--- config.mk ---
export PLATFORM = ihp-sg13g2
export DESIGN_NAME = core_ma_lsu_read_data_merge_flat
export DESIGN_NICKNAME = d
export VERILOG_FILES = /design/src/rtl/core_ma_lsu_read_data_merge_if.sv /design/src/rtl/core_ma_lsu_read_data_merge.sv /design/src/flat_wrapper.sv
export SDC_FILE = /design/constraint.sdc
export NUM_CORES = 1
export LEC_CHECK = 0
export ABC_CLOCK_PERIOD_IN_PS = 1770
export BUFFER_PORTS_ARGS = -buffer_cell sg13g2_buf_2
export CAP_MARGIN = 20
export CORE_MARGIN = 30
export CORE_UTILIZATION = 54
export CTS_CLUSTER_SIZE = 5
export DETAILED_ROUTE_END_ITERATION = 8
export PLACE_DENSITY = 0.86
export SYNTH_ARGS = -nofsm -noshare
export SYNTH_HDL_FRONTEND = slang
export SYNTH_SLANG_ARGS = --single-unit
--- constraint.sdc ---
create_clock -name clk -period 1.77 [get_ports clk]
set_input_delay 0.177 -clock clk [delete_from_list [all_inputs] [get_ports clk]]
set_output_delay 0.177 -clock clk [all_outputs]
set_load 0.02 [all_outputs]
--- src/rtl/core_ma_lsu_read_data_merge_if.sv ---
// Load command descriptor, Avalon read-data return and writeback result
// bundle for the memory-access stage read-data merge unit.
interface core_ma_lsu_read_data_merge_if;
    logic        cmd_push;
    logic [1:0]  cmd_addr_lo;
    logic [2:0]  cmd_data_len;
    logic [2:0]  cmd_op_type;
    logic        cmd_full;
    logic [31:0] avl_m0_read_data;
    logic        avl_m0_read_data_valid;
    logic [31:0] load_data;
    logic        load_valid;
    logic        misalign_err;
    logic        unexp_beat;
    logic        busy;

    modport master (
        output cmd_push, cmd_addr_lo, cmd_data_len, cmd_op_type,
        output avl_m0_read_data, avl_m0_read_data_valid,
        input  cmd_full, load_data, load_valid, misalign_err,
        input  unexp_beat, busy
    );

    modport slave (
        input  cmd_push, cmd_addr_lo, cmd_data_len, cmd_op_type,
        input  avl_m0_read_data, avl_m0_read_data_valid,
        output cmd_full, load_data, load_valid, misalign_err,
        output unexp_beat, busy
    );
endinterface

--- src/rtl/core_ma_lsu_read_data_merge.sv ---
// LSU read-data merge: in-order descriptor FIFO, beat merge, load extension.
// CORE_LSU_MISALIGN_EN enables two-beat merging of word-crossing loads.
module core_ma_lsu_read_data_merge #(
    parameter int PEND_DEPTH = 2
) (
    input logic clk,
    input logic rest,
    core_ma_lsu_read_data_merge_if.slave bus
);
    localparam int AW = $clog2(PEND_DEPTH);

    typedef struct packed {
        logic [1:0] addr_lo;
        logic [2:0] len;
        logic [2:0] op;
        logic       two_word;
    } desc_t;

`ifdef CORE_LSU_MISALIGN_EN
    typedef enum logic [1:0] {EMPTY, WAIT_FIRST, WAIT_SECOND} state_t;
`else
    typedef enum logic [1:0] {EMPTY, WAIT_FIRST} state_t;
`endif

    function automatic logic crosses(input logic [1:0] a, input logic [2:0] l);
        return ({2'b00, a} + {1'b0, l}) > 4'd4;
    endfunction

    function automatic logic [31:0] extend(input logic [31:0] raw,
                                           input logic [2:0] len,
                                           input logic zext);
        case (len)
            3'd1:    return zext ? {24'b0, raw[7:0]} : {{24{raw[7]}}, raw[7:0]};
            3'd2:    return zext ? {16'b0, raw[15:0]} : {{16{raw[15]}}, raw[15:0]};
            default: return raw;
        endcase
    endfunction

    state_t      state, state_n;
    desc_t       mem [PEND_DEPTH];
    desc_t       head, new_desc;
    logic [AW:0] wr_ptr, rd_ptr, wr_n, rd_n;
    logic        full, push_ok, pop, complete, unexp;
    logic [31:0] hi_word, lo_sel;
    logic [63:0] shifted;
    logic [31:0] result;
    logic        unused_bits;
`ifdef CORE_LSU_MISALIGN_EN
    logic [31:0] lo_word;
    logic        capture_lo;
`endif

    assign head = mem[rd_ptr[AW-1:0]];
    assign full = (wr_ptr[AW] != rd_ptr[AW]) &&
                  (wr_ptr[AW-1:0] == rd_ptr[AW-1:0]);
    // A pop in the same cycle frees the slot for a push while full
    assign push_ok = bus.cmd_push && (!full || pop);

    always_comb begin
        new_desc         = '0;
        new_desc.addr_lo = bus.cmd_addr_lo;
        new_desc.len     = bus.cmd_data_len;
        new_desc.op      = bus.cmd_op_type;
`ifdef CORE_LSU_MISALIGN_EN
        new_desc.two_word = crosses(bus.cmd_addr_lo, bus.cmd_data_len);
`endif
    end

    always_comb begin
        pop      = 1'b0;
        complete = 1'b0;
        unexp    = 1'b0;
        hi_word  = '0;
        lo_sel   = bus.avl_m0_read_data;
`ifdef CORE_LSU_MISALIGN_EN
        capture_lo = 1'b0;
`endif
        unique case (state)
            EMPTY: unexp = bus.avl_m0_read_data_valid;
            WAIT_FIRST: begin
                if (bus.avl_m0_read_data_valid) begin
`ifdef CORE_LSU_MISALIGN_EN
                    if (head.two_word) begin
                        capture_lo = 1'b1;
                    end else begin
                        complete = 1'b1;
                        pop      = 1'b1;
                    end
`else
                    complete = 1'b1;
                    pop      = 1'b1;
`endif
                end
            end
`ifdef CORE_LSU_MISALIGN_EN
            WAIT_SECOND: begin
                if (bus.avl_m0_read_data_valid) begin
                    complete = 1'b1;
                    pop      = 1'b1;
                    hi_word  = bus.avl_m0_read_data;
                    lo_sel   = lo_word;
                end
            end
`endif
            default: ;
        endcase
    end

    assign wr_n = wr_ptr + {{AW{1'b0}}, push_ok};
    assign rd_n = rd_ptr + {{AW{1'b0}}, pop};

    always_comb begin
        state_n = state;
        if (state == EMPTY) begin
            if (push_ok) state_n = WAIT_FIRST;
`ifdef CORE_LSU_MISALIGN_EN
        end else if (capture_lo) begin
            state_n = WAIT_SECOND;
`endif
        end else if (pop) begin
            state_n = (wr_n == rd_n) ? EMPTY : WAIT_FIRST;
        end
    end

    assign shifted = {hi_word, lo_sel} >> {head.addr_lo, 3'b000};
    assign result  = extend(shifted[31:0], head.len, head.op[2]);

`ifdef CORE_LSU_MISALIGN_EN
    assign unused_bits = ^head.op[1:0];
`else
    assign unused_bits = ^{head.op[1:0], head.two_word};
`endif

    always_ff @(posedge clk) begin
        if (push_ok) mem[wr_ptr[AW-1:0]] <= new_desc;
    end

    always_ff @(posedge clk or posedge rest) begin
        if (rest) begin
            state            <= EMPTY;
            wr_ptr           <= '0;
            rd_ptr           <= '0;
            bus.load_data    <= '0;
            bus.load_valid   <= 1'b0;
            bus.misalign_err <= 1'b0;
            bus.unexp_beat   <= 1'b0;
`ifdef CORE_LSU_MISALIGN_EN
            lo_word          <= '0;
`endif
        end else begin
            state          <= state_n;
            wr_ptr         <= wr_n;
            rd_ptr         <= rd_n;
            bus.load_valid <= complete;
            bus.unexp_beat <= unexp;
            if (complete) bus.load_data <= result;
`ifdef CORE_LSU_MISALIGN_EN
            bus.misalign_err <= 1'b0;
            if (capture_lo) lo_word <= bus.avl_m0_read_data;
`else
            bus.misalign_err <= complete && crosses(head.addr_lo, head.len);
`endif
        end
    end

    assign bus.cmd_full = full;
    assign bus.busy     = (state != EMPTY);
endmodule

--- src/flat_wrapper.sv ---
// flat-port wrapper written by rule: the top's interface ports become plain ports
module core_ma_lsu_read_data_merge_flat 
#(
    parameter int PEND_DEPTH = 2
)
  (clk, rest, bus_cmd_push, bus_cmd_addr_lo, bus_cmd_data_len, bus_cmd_op_type, bus_avl_m0_read_data, bus_avl_m0_read_data_valid, bus_cmd_full, bus_load_data, bus_load_valid, bus_misalign_err, bus_unexp_beat, bus_busy);
  core_ma_lsu_read_data_merge_if bus_i ();
  input logic clk;
  input logic rest;
  input wire logic [$bits(bus_i.cmd_push)-1:0] bus_cmd_push;
  input wire logic [$bits(bus_i.cmd_addr_lo)-1:0] bus_cmd_addr_lo;
  input wire logic [$bits(bus_i.cmd_data_len)-1:0] bus_cmd_data_len;
  input wire logic [$bits(bus_i.cmd_op_type)-1:0] bus_cmd_op_type;
  input wire logic [$bits(bus_i.avl_m0_read_data)-1:0] bus_avl_m0_read_data;
  input wire logic [$bits(bus_i.avl_m0_read_data_valid)-1:0] bus_avl_m0_read_data_valid;
  output wire logic [$bits(bus_i.cmd_full)-1:0] bus_cmd_full;
  output wire logic [$bits(bus_i.load_data)-1:0] bus_load_data;
  output wire logic [$bits(bus_i.load_valid)-1:0] bus_load_valid;
  output wire logic [$bits(bus_i.misalign_err)-1:0] bus_misalign_err;
  output wire logic [$bits(bus_i.unexp_beat)-1:0] bus_unexp_beat;
  output wire logic [$bits(bus_i.busy)-1:0] bus_busy;
  assign bus_i.cmd_push = bus_cmd_push;
  assign bus_i.cmd_addr_lo = bus_cmd_addr_lo;
  assign bus_i.cmd_data_len = bus_cmd_data_len;
  assign bus_i.cmd_op_type = bus_cmd_op_type;
  assign bus_i.avl_m0_read_data = bus_avl_m0_read_data;
  assign bus_i.avl_m0_read_data_valid = bus_avl_m0_read_data_valid;
  assign bus_cmd_full = bus_i.cmd_full;
  assign bus_load_data = bus_i.load_data;
  assign bus_load_valid = bus_i.load_valid;
  assign bus_misalign_err = bus_i.misalign_err;
  assign bus_unexp_beat = bus_i.unexp_beat;
  assign bus_busy = bus_i.busy;
  core_ma_lsu_read_data_merge #(.PEND_DEPTH(PEND_DEPTH)) u_core (.clk(clk), .rest(rest), .bus(bus_i));
endmodule
==> run metrics, run 1 <==
status=finished, final reports clean; initial antenna violation count=0; Max VDD drop=8140 µV; hold_sp=bus_avl_m0_read_data_valid; Synth area leaders=dfrbpq_1 (47%), mux2_1 (13%), a22oi_1 (5.2%); clock network fraction of total power=7.6%; Layout Utilization=65.3%; Hold Violations, Final=0; Crit. End Element=register; Final ANT Viol Nets=0; total congestion overflow=0; core area=9770 µm²; Fmax=627 MHz; dominant cell by count in the synthesized netlist=dfrbpq_1; first-pass GRT wire length=17900 µm; Critical Path Start Type=register; Min-Delay Endpoint=u_core.bus.unexp_beat; # IOs=81; pins over their slew limit=0; setup_tns=0 ps; CTS Sinks=52; internal power=0.00385 W; DRT iter0 DRCs=175; Post-route DRC=0; Max Cap Violations=0; WP data required=1870 ps; Worst R2R Path Depth=8; critical path class=register to register; H-tree Lvls=3; fin crit share=90.2%; CP max-delay cell=dfrbpq_1; starting density of the core=55.1%; # Taps=0; Max Fanout on Critical Path=8; R2R Path End=u_core.bus.load_data[26]; worst-margin pin slew=425 ps; synthesized area per cell=17.1 µm²; NetSw=0.00193 W; Cell Rows=26; leakage power=249 nW; Non-Filler Instances=427; DIE AREA=25500 µm²; number of I/O port buffers=78; drt wl/cell=28.3 µm; CTS clk-pin slew, worst paths=50 ps; DP HPWL=9950 µm; final instance area=6380 µm²; CTS tree=built; RSZ-0062 raised after global routing=no; crit path from=u_core.rd_ptr[0]; cells along the critical path=buf_1 -> buf_1 -> and2_1 -> a22oi_1 -> nor3_2 -> a21oi_2 -> buf_1 -> a22oi_1; Setup Buffers After CTS=0; Final Wtd Congestion=0.559; Power Density=907 nW/µm²; clk buf depth=2; max-fanout violation count=0; Resize count post-CTS=0; DR vias=2651; worst-skew pair later-pin latency=230 ps; Die H=160 µm; nets=469; part of the power in registers=45.6%; hold depth=3; Yosys reg bits=52; post-synth top area share=47.4%; largest net degree at the start of global routing=9; clk root buf=buf_4; drt pass-1 iters=4; placed instance area=6230 µm²; Worst path max stage delay=280 ps; Sw Ratio=33.4%; Yosys top cell by area=dfrbpq_1; setup violators final=0; worst hold path type=input pin to register; Synth top cells by count=dfrbpq_1 (52), mux2_1 (40), inv_1 (34); Final min period=1600 ps; share of layout cells above drive strength 1=21.1%; Warnings, synthesis=1; Distinct cells, synth=26; DRT Wirelength=12100 µm; worst r2r src=u_core.rd_ptr[0]; Area Overhead vs Synth=18.6%; Seq/Total Area, Yosys=47.4%; clock skew=3.53 ps; R2R setup slack=170 ps; Mapped Cells=314; Comb pwr share=46.8%; Via density=6.21; gr usage total=6.22%; predominant post-synthesis flop cell=dfrbpq_1; WP data arrival=1700 ps; Slew headroom=83.0%; vias in the first global route=2605; die width=160 µm; TritonCTS Buffers=9; hold bufs inserted after CTS=0; cell mode on critical path=buf_1; Placed Cells=414; Post-Syn Area=5380 µm²; # diodes=0
-- routing by layer --
metal   track usage (%)  wire, µm
Metal3             9.74      5340
Metal2             15.8      6140
Metal5                0        12
Metal4                0       590
-- kinds of logic (layout without fill, tap and decap cells) --
| family | after synthesis | count (layout) | synth area share, % |
|---|---|---|---|
| other | 1 | 12 | 0.135 |
| buffers and inverters | 55 | 157 | 6.75 |
| flip-flops | 52 | 52 | 47.4 |
| AO/OA/AOI/OAI | 81 | 81 | 14.8 |
| multiplexers | 45 | 45 | 17.0 |
| AND/OR/NAND/NOR | 73 | 73 | 12.0 |
| XOR/XNOR | 7 | 7 | 1.89 |
-- placed cells by master (no fill, tap or decap) --
cell type,n
a21o_1,2
a21oi_1,28
a21oi_2,1
a22oi_1,26
and2_1,3
and3_1,4
buf_1,31
buf_2,78
buf_4,10
dfrbpq_1,52
inv_1,38
mux2_1,40
mux4_1,5
nand2_1,15
nand2b_1,10
nand3_1,11
nor2_1,9
nor2b_1,16
nor3_2,1
nor4_1,2
o21ai_1,24
or2_1,1
or3_1,1
tiehi,12
xnor2_1,6
xor2_1,1
-- how the worst max path moves through the flow --
| stage | endpoint | slack (ps) | cells past startpoint |
|---|---|---|---|
| after global routing | u_core.bus.load_data[24] | 60 | 8 |
| after detailed placement | u_core.bus.load_data[26] | 200 | 8 |
| after CTS | u_core.bus.load_data[26] | 180 | 8 |
| final | u_core.bus.load_data[26] | 170 | 8 |
| after global placement | u_core.bus.load_data[22] | 270 | 8 |
| after floorplan | u_core.bus.load_data[18] | 550 | 7 |
-- state kept, by name, indices dropped and copies added, names as in the netlist --
name	count
u_core.bus.load_valid	1
u_core.rd_ptr	2
u_core.mem	12
u_core.bus.load_data	32
u_core.bus.misalign_err	1
u_core.bus.unexp_beat	1
u_core.wr_ptr	2
u_core.state	1
-- worst max-delay path, delay by kind of cell (launching register included) --
kind	cells	cell delay, ps
compound gates	3	290
flops	1	280
simple gates	2	370
buf+inv	3	530
-- power by group through the flow --
stage | Sequential, W | Clock [W] | Combinational, W
floorplan | 0.00280 | 0 | 0.00177
global placement | 0.00263 | 0 | 0.00265
detailed placement | 0.00266 | 0 | 0.00271
CTS | 0.00264 | 0.000452 | 0.00272
global route | 0.00268 | 0.000492 | 0.00295
finish | 0.00264 | 0.000442 | 0.00271
-- metrics by stage --
step | hold slack, ps | worst slack, ps | power (W)
after floorplan | 268 | 548 | 0.00458
after global placement | 273 | 273 | 0.00528
after detailed placement | 279 | 203 | 0.00537
after CTS | 101 | 185 | 0.00581
after global routing | 107 | 57.3 | 0.00612
final | 109 | 174 | 0.00579
-- layout make-up --
class / count / area (µm²)
inverters: 34 / 185
clock inverters: 4 / 21.8
multi-input cells: 206 / 2460
fillers: 493 / 3390
repair buffers: 110 / 947
tie cells: 12 / 87.1
clock buffers: 9 / 131
flip-flops and latches: 52 / 2550
Note: power is estimated with default switching activity, not from simulation.
==> run 2, diff against run 1 <==
CORE_ASPECT_RATIO = 0.75   (was default)
==> run 2 against run 1 <==
Largest cell class unchanged. Global-route usage rose by 0.33 points. Largest power group unchanged. Highest routed layer unchanged. Register-to-register slack barely moved. Core utilization increased by 1.4 points. First-iteration DRC count is 12% lower.
==> run metrics, run 2 (synthesis gave the netlist of run 1 again) <==
status=finished, final reports clean (unchanged); final instance area=6360 µm² (was 6380 µm²); drt pass-1 iters=4 (unchanged); clock skew=11.7 ps (was 3.53 ps); leakage power=235 nW (was 249 nW); CTS tree=built (unchanged); Min-Delay Endpoint=u_core.bus.unexp_beat (unchanged); commonest non-fill, non-tap cells in the layout=buf_2 (80), dfrbpq_1 (52), mux2_1 (40) (was buf_2 (78), dfrbpq_1 (52), mux2_1 (40)); max-fanout violation count=0 (unchanged); internal power=0.00386 W (was 0.00385 W); clk buf depth=2 (unchanged); clk root buf=buf_4 (unchanged); gr usage total=6.55% (was 6.22%); Max Cap Violations=0 (unchanged); Sw Ratio=33.8% (was 33.4%); DRT Wirelength=12700 µm (was 12100 µm); NetSw=0.00197 W (was 0.00193 W); number of I/O port buffers=78 (unchanged); Final Wtd Congestion=0.573 (was 0.559); hold bufs inserted after CTS=0 (unchanged); DRT iter0 DRCs=154 (was 175); Setup Buffers After CTS=0 (unchanged); Crit. End Element=register (unchanged); Comb pwr share=47.0% (was 46.8%); hold depth=3 (unchanged); Resize count post-CTS=0 (unchanged); Area Overhead vs Synth=18.3% (was 18.6%); Via density=6.18 (was 6.21); Fmax=626 MHz (was 627 MHz); vias in the first global route=2634 (was 2605); drt wl/cell=29.9 µm (was 28.3 µm); max reg flops=32 (unchanged); total congestion overflow=0 (unchanged); worst-margin pin slew=409 ps (was 425 ps); Detail Route Metal4 WL=439 µm (was 590 µm); # IOs=81 (unchanged); Max Fanout on Critical Path=8 (unchanged); Final min period=1600 ps (about the same); largest net degree at the start of global routing=9 (unchanged); H-tree Lvls=3 (unchanged); clock network fraction of total power=7.7% (was 7.6%); Slew headroom=83.7% (was 83.0%); initial antenna violation count=0 (unchanged); CTS Sinks=52 (unchanged); part of the power in registers=45.3% (was 45.6%); RSZ-0062 raised after global routing=no (unchanged); placed instance area=6210 µm² (was 6230 µm²); PnR worst setup slack=174 ps (about the same); leading cell type in the layout, fill and taps excluded=buf_2 (unchanged); WP data arrival=1700 ps (about the same); share of layout cells above drive strength 1=21.4% (was 21.1%); worst hold path type=input pin to register (unchanged); starting density of the core=56.4% (was 55.1%); worst-skew pair later-pin latency=240 ps (was 230 ps); Power Density=917 nW/µm² (was 907 nW/µm²); CTS clk-pin slew, worst paths=60 ps (was 50 ps); DR vias=2625 (was 2651); Cell Rows=22 (was 26); die width=175 µm (was 160 µm); TritonCTS Buffers=9 (unchanged); DP HPWL=10400 µm (was 9950 µm); DIE AREA=25700 µm² (was 25500 µm²); Hold Violations, Final=0 (unchanged); R2R Path End=u_core.bus.load_data[24] (was u_core.bus.load_data[26]); Critical Path Start Type=register (unchanged); pre-CTS WS=226 ps (was 203 ps); Worst R2R Path Depth=8 (unchanged); Reg with most FFs=u_core.bus.load_data (unchanged); fill cell count=483 (was 493); critical path class=register to register (unchanged); # Taps=0 (unchanged); # diodes=0 (unchanged); Final ANT Viol Nets=0 (unchanged); setup_tns=0 ps (unchanged); pins over their slew limit=0 (unchanged); Max VDD drop=9210 µV (was 8140 µV); Metal3 routed WL=6120 µm (was 5340 µm); hold_sp=bus_avl_m0_read_data_valid (unchanged); core area=9540 µm² (was 9770 µm²); Die H=146 µm (was 160 µm); nets=467 (was 469); Metal2 WL=6110 µm (was 6140 µm); setup violators final=0 (unchanged); first-pass GRT wire length=18700 µm (was 17900 µm); Post-route DRC=0 (unchanged); WP data required=1880 ps (was 1870 ps); R2R setup slack=170 ps (about the same); worst r2r src=u_core.rd_ptr[0] (unchanged); fin crit share=90.2% (about the same)
[run 2: power groups by stage]
| stage | combinational, W | clock [W] | sequential [W] |
|---|---|---|---|
| final | 0.00274 | 0.000449 | 0.00264 |
| after floorplan | 0.00177 | 0 | 0.00280 |
| after global placement | 0.00264 | 0 | 0.00264 |
| after global routing | 0.00296 | 0.000493 | 0.00270 |
| after detailed placement | 0.00273 | 0 | 0.00267 |
| after CTS | 0.00275 | 0.000454 | 0.00265 |
[run 2: layer usage]
metal / vias to the layer above / share of wire, % / global-route usage [%]
Metal1: 1344 / - / -
Metal4: 3 / 3.5 / 0.0345
Metal2: 1199 / 48 / 15.4
Metal5: - / 0.26 / 0
Metal3: 79 / 48 / 11.2
[run 2: how the worst max path moves through the flow]
| stage | start | endpoint | slack (ps) | cells after the start |
|---|---|---|---|---|
| finish | u_core.rd_ptr[0] | u_core.bus.load_data[24] | 170 | 8 |
| floorplan | u_core.rd_ptr[0] | u_core.bus.load_data[18] | 550 | 7 |
| detailed placement | u_core.rd_ptr[0] | u_core.bus.load_data[24] | 230 | 8 |
| CTS | u_core.rd_ptr[0] | u_core.bus.load_data[24] | 190 | 8 |
| global route | u_core.rd_ptr[0] | u_core.bus.load_data[24] | 50 | 8 |
| global placement | u_core.rd_ptr[0] | u_core.bus.load_data[24] | 300 | 8 |
[run 2: final cells by class]
class | count | area [µm²] | share of cell area, %
flip-flops and latches | 52 | 2550 | 40.0
multi-input cells | 206 | 2460 | 38.7
repair buffers | 108 | 929 | 14.6
inverters | 34 | 185 | 2.91
clock buffers | 9 | 131 | 2.05
tie cells | 12 | 87.1 | 1.37
clock inverters | 4 | 21.8 | 0.342
[run 2: per-stage QoR]
step / utilization, % / cells / hold WS [ps] / power [W]
after global placement: 65.1 / 412 / 273 / 0.00527
after floorplan: - / 325 / 268 / 0.00458
final: 66.7 / 425 / 106 / 0.00583
after detailed placement: 65.1 / 412 / 282 / 0.00539
after CTS: 66.7 / 425 / 99.3 / 0.00585
after global routing: 66.7 / 425 / 93.7 / 0.00615
[run 2: worst max-delay path, cell delays in order, from the launching register on]
cell and delay, ps:
dfrbpq_1 280, buf_2 140, buf_1 160, and2_1 140, a22oi_1 100, nor3_2 250
a21oi_2 100, buf_1 160, a22oi_1 140
==> run 3, diff against run 2 <==
CORE_MARGIN = 22   (was 30)
==> run 3 against run 2 <==
Global-route usage is 0.96 points higher. Via count is 0.91% lower. Sequential share of layout area is 0.15 points lower. Flip-flop and latch count stayed put. First-iteration DRC count is 0.65% higher. Cell count is 0.71% higher. Clock skew is 4.9 ps lower.
==> run metrics, run 3 (synthesis gave the netlist of run 1 again) <==
status=finished, final reports clean (unchanged); largest net degree at the start of global routing=9 (unchanged); Hold Violations, Final=0 (unchanged); clk root buf=buf_4 (unchanged); starting density of the core=56.4% (unchanged); max reg flops=32 (unchanged); drt wl/cell=27.2 µm (was 29.9 µm); CP max-delay cell=dfrbpq_1 (unchanged); # diodes=0 (unchanged); max-fanout violation count=0 (unchanged); DRT iter0 DRCs=155 (was 154); Post-route DRC=0 (unchanged); worst-margin pin slew=396 ps (was 409 ps); WP data arrival=1640 ps (was 1700 ps); total congestion overflow=0 (unchanged); CTS tree=built (unchanged); number of I/O port buffers=78 (unchanged); share of layout cells above drive strength 1=21.5% (was 21.4%); Crit. End Element=register (unchanged); pins over their slew limit=0 (unchanged); final instance area=6380 µm² (was 6360 µm²); # Taps=0 (unchanged); area of the multi-input gates=2460 µm² (unchanged); placed instance area=6230 µm² (was 6210 µm²); fill cell count=474 (was 483); gr usage total=7.51% (was 6.55%); H-tree Lvls=3 (unchanged); DIE AREA=20800 µm² (was 25700 µm²); commonest non-fill, non-tap cells in the layout=buf_2 (81), dfrbpq_1 (52), mux2_1 (40) (was buf_2 (80), dfrbpq_1 (52), mux2_1 (40)); Setup Buffers After CTS=0 (unchanged); clock skew=6.81 ps (was 11.7 ps); cell mode on critical path=buf_1; DP HPWL=9520 µm (was 10400 µm); Crit path max-delay family=buffers and inverters (unchanged); Power Density=909 nW/µm² (was 917 nW/µm²); critical path class=register to register (unchanged); Area Overhead vs Synth=18.7% (was 18.3%); Via density=6.08 (was 6.18); # IOs=81 (unchanged); clk buf depth=2 (unchanged); hold_sp=bus_avl_m0_read_data_valid (unchanged); worst r2r src=u_core.rd_ptr[0] (unchanged); Max VDD drop=11400 µV (was 9210 µV); Fmax=649 MHz (was 626 MHz); DRT Wirelength=11700 µm (was 12700 µm); worst hold path type=input pin to register (unchanged); R2R setup slack=230 ps (was 170 ps); Cell Rows=22 (unchanged); Reg area=2550 µm² (unchanged); fin crit share=87.1% (was 90.2%); Worst path max stage delay=250 ps (was 280 ps); Max Cap Violations=0 (unchanged); Final Wtd Congestion=0.565 (was 0.573); leading cell type in the layout, fill and taps excluded=buf_2 (unchanged); worst-skew pair later-pin latency=240 ps (about the same); Die H=130 µm (was 146 µm); Final ANT Viol Nets=0 (unchanged); Min-Delay Endpoint=u_core.bus.unexp_beat (unchanged); vias in the first global route=2628 (was 2634); R2R Path End=u_core.bus.load_data[24] (unchanged); drt pass-1 iters=4 (unchanged); Max Fanout on Critical Path=8 (unchanged); Worst R2R Path Depth=8 (unchanged); Resize count post-CTS=0 (unchanged); leakage power=236 nW (was 235 nW); Buf+Inv Stages, Crit Path=3 (unchanged); hold depth=3 (unchanged); CTS clk-pin slew, worst paths=50 ps (was 60 ps); RSZ-0062 raised after global routing=no (unchanged); DR vias=2601 (was 2625); WP data required=1870 ps (was 1880 ps); hold bufs inserted after CTS=0 (unchanged); first-pass GRT wire length=17600 µm (was 18700 µm); CTS Sinks=52 (unchanged); TritonCTS Buffers=9 (unchanged); Reg with most FFs=u_core.bus.load_data (unchanged); Slew headroom=84.2% (was 83.7%); nets=470 (was 467); core area=9540 µm² (unchanged); cells along the critical path=buf_1 -> buf_1 -> and2_1 -> a22oi_1 -> nor3_2 -> a21oi_2 -> buf_1 -> a22oi_1 (was buf_2 -> buf_1 -> and2_1 -> a22oi_1 -> nor3_2 -> a21oi_2 -> buf_1 -> a22oi_1); initial antenna violation count=0 (unchanged); Critical Path Start Type=register (unchanged); Final min period=1540 ps (was 1600 ps); setup_tns=0 ps (unchanged); setup violators final=0 (unchanged); die width=159 µm (was 175 µm)
-- run 3: cell types whose count changed in the layout (fill, tap and decap cells not counted) --
cell,change
buf_1,+2
buf_2,+1
-- run 3: layout make-up --
type / count / area share (%)
sequential: 52 / 39.9
multi-input combinational: 206 / 38.5
timing repair buffer: 111 / 14.9
inverter: 34 / 2.90
clock buffer: 9 / 2.05
tie: 12 / 1.36
clock inverter: 4 / 0.341
-- run 3: power by group --
part | total, W | switching [W] | internal [W]
Combinational | 0.00272 | 0.00143 | 0.00129
Clock | 0.000451 | 0.000257 | 0.000194
Sequential | 0.00264 | 0.000251 | 0.00238
-- run 3: worst max path at each step --
| stage | startpoint | endpoint | slack (ps) | cells after the start |
|---|---|---|---|---|
| finish | u_core.rd_ptr[0] | u_core.bus.load_data[24] | 230 | 8 |
| CTS | u_core.rd_ptr[0] | u_core.bus.load_data[24] | 230 | 8 |
| global route | u_core.rd_ptr[0] | u_core.bus.load_data[24] | 130 | 8 |
| detailed placement | u_core.rd_ptr[0] | u_core.bus.load_data[24] | 270 | 8 |
| floorplan | u_core.rd_ptr[0] | u_core.bus.load_data[18] | 550 | 7 |
| global placement | u_core.rd_ptr[0] | u_core.bus.load_data[24] | 320 | 8 |
-- run 3: metal layers --
metal | routed length, µm | vias to the layer above | GRT usage [%]
Metal2 | 5570 | 1170 | 18.0
Metal4 | 381 | 9 | 0
Metal5 | 112 | - | 0
Metal1 | - | 1349 | -
Metal3 | 5600 | 73 | 12.7
-- run 3: through the flow --
| step | hold slack [ps] | util [%] | power, W | setup slack, ps | instances |
|---|---|---|---|---|---|
| 4_1_cts | 90.3 | 66.9 | 0.00583 | 229 | 428 |
| 3_3_place_gp | 272 | 65.3 | 0.00527 | 317 | 415 |
| 6_report | 104 | 66.9 | 0.00580 | 228 | 428 |
| 5_1_grt | 99.9 | 66.9 | 0.00613 | 128 | 428 |
| 3_5_place_dp | 275 | 65.3 | 0.00537 | 271 | 415 |
| 2_1_floorplan | 268 | - | 0.00458 | 548 | 325 |
-- run 3: worst min-delay path: cells and delay by family --
family	cells	cell delay, ps
simple gates	1	30
buf+inv	2	100
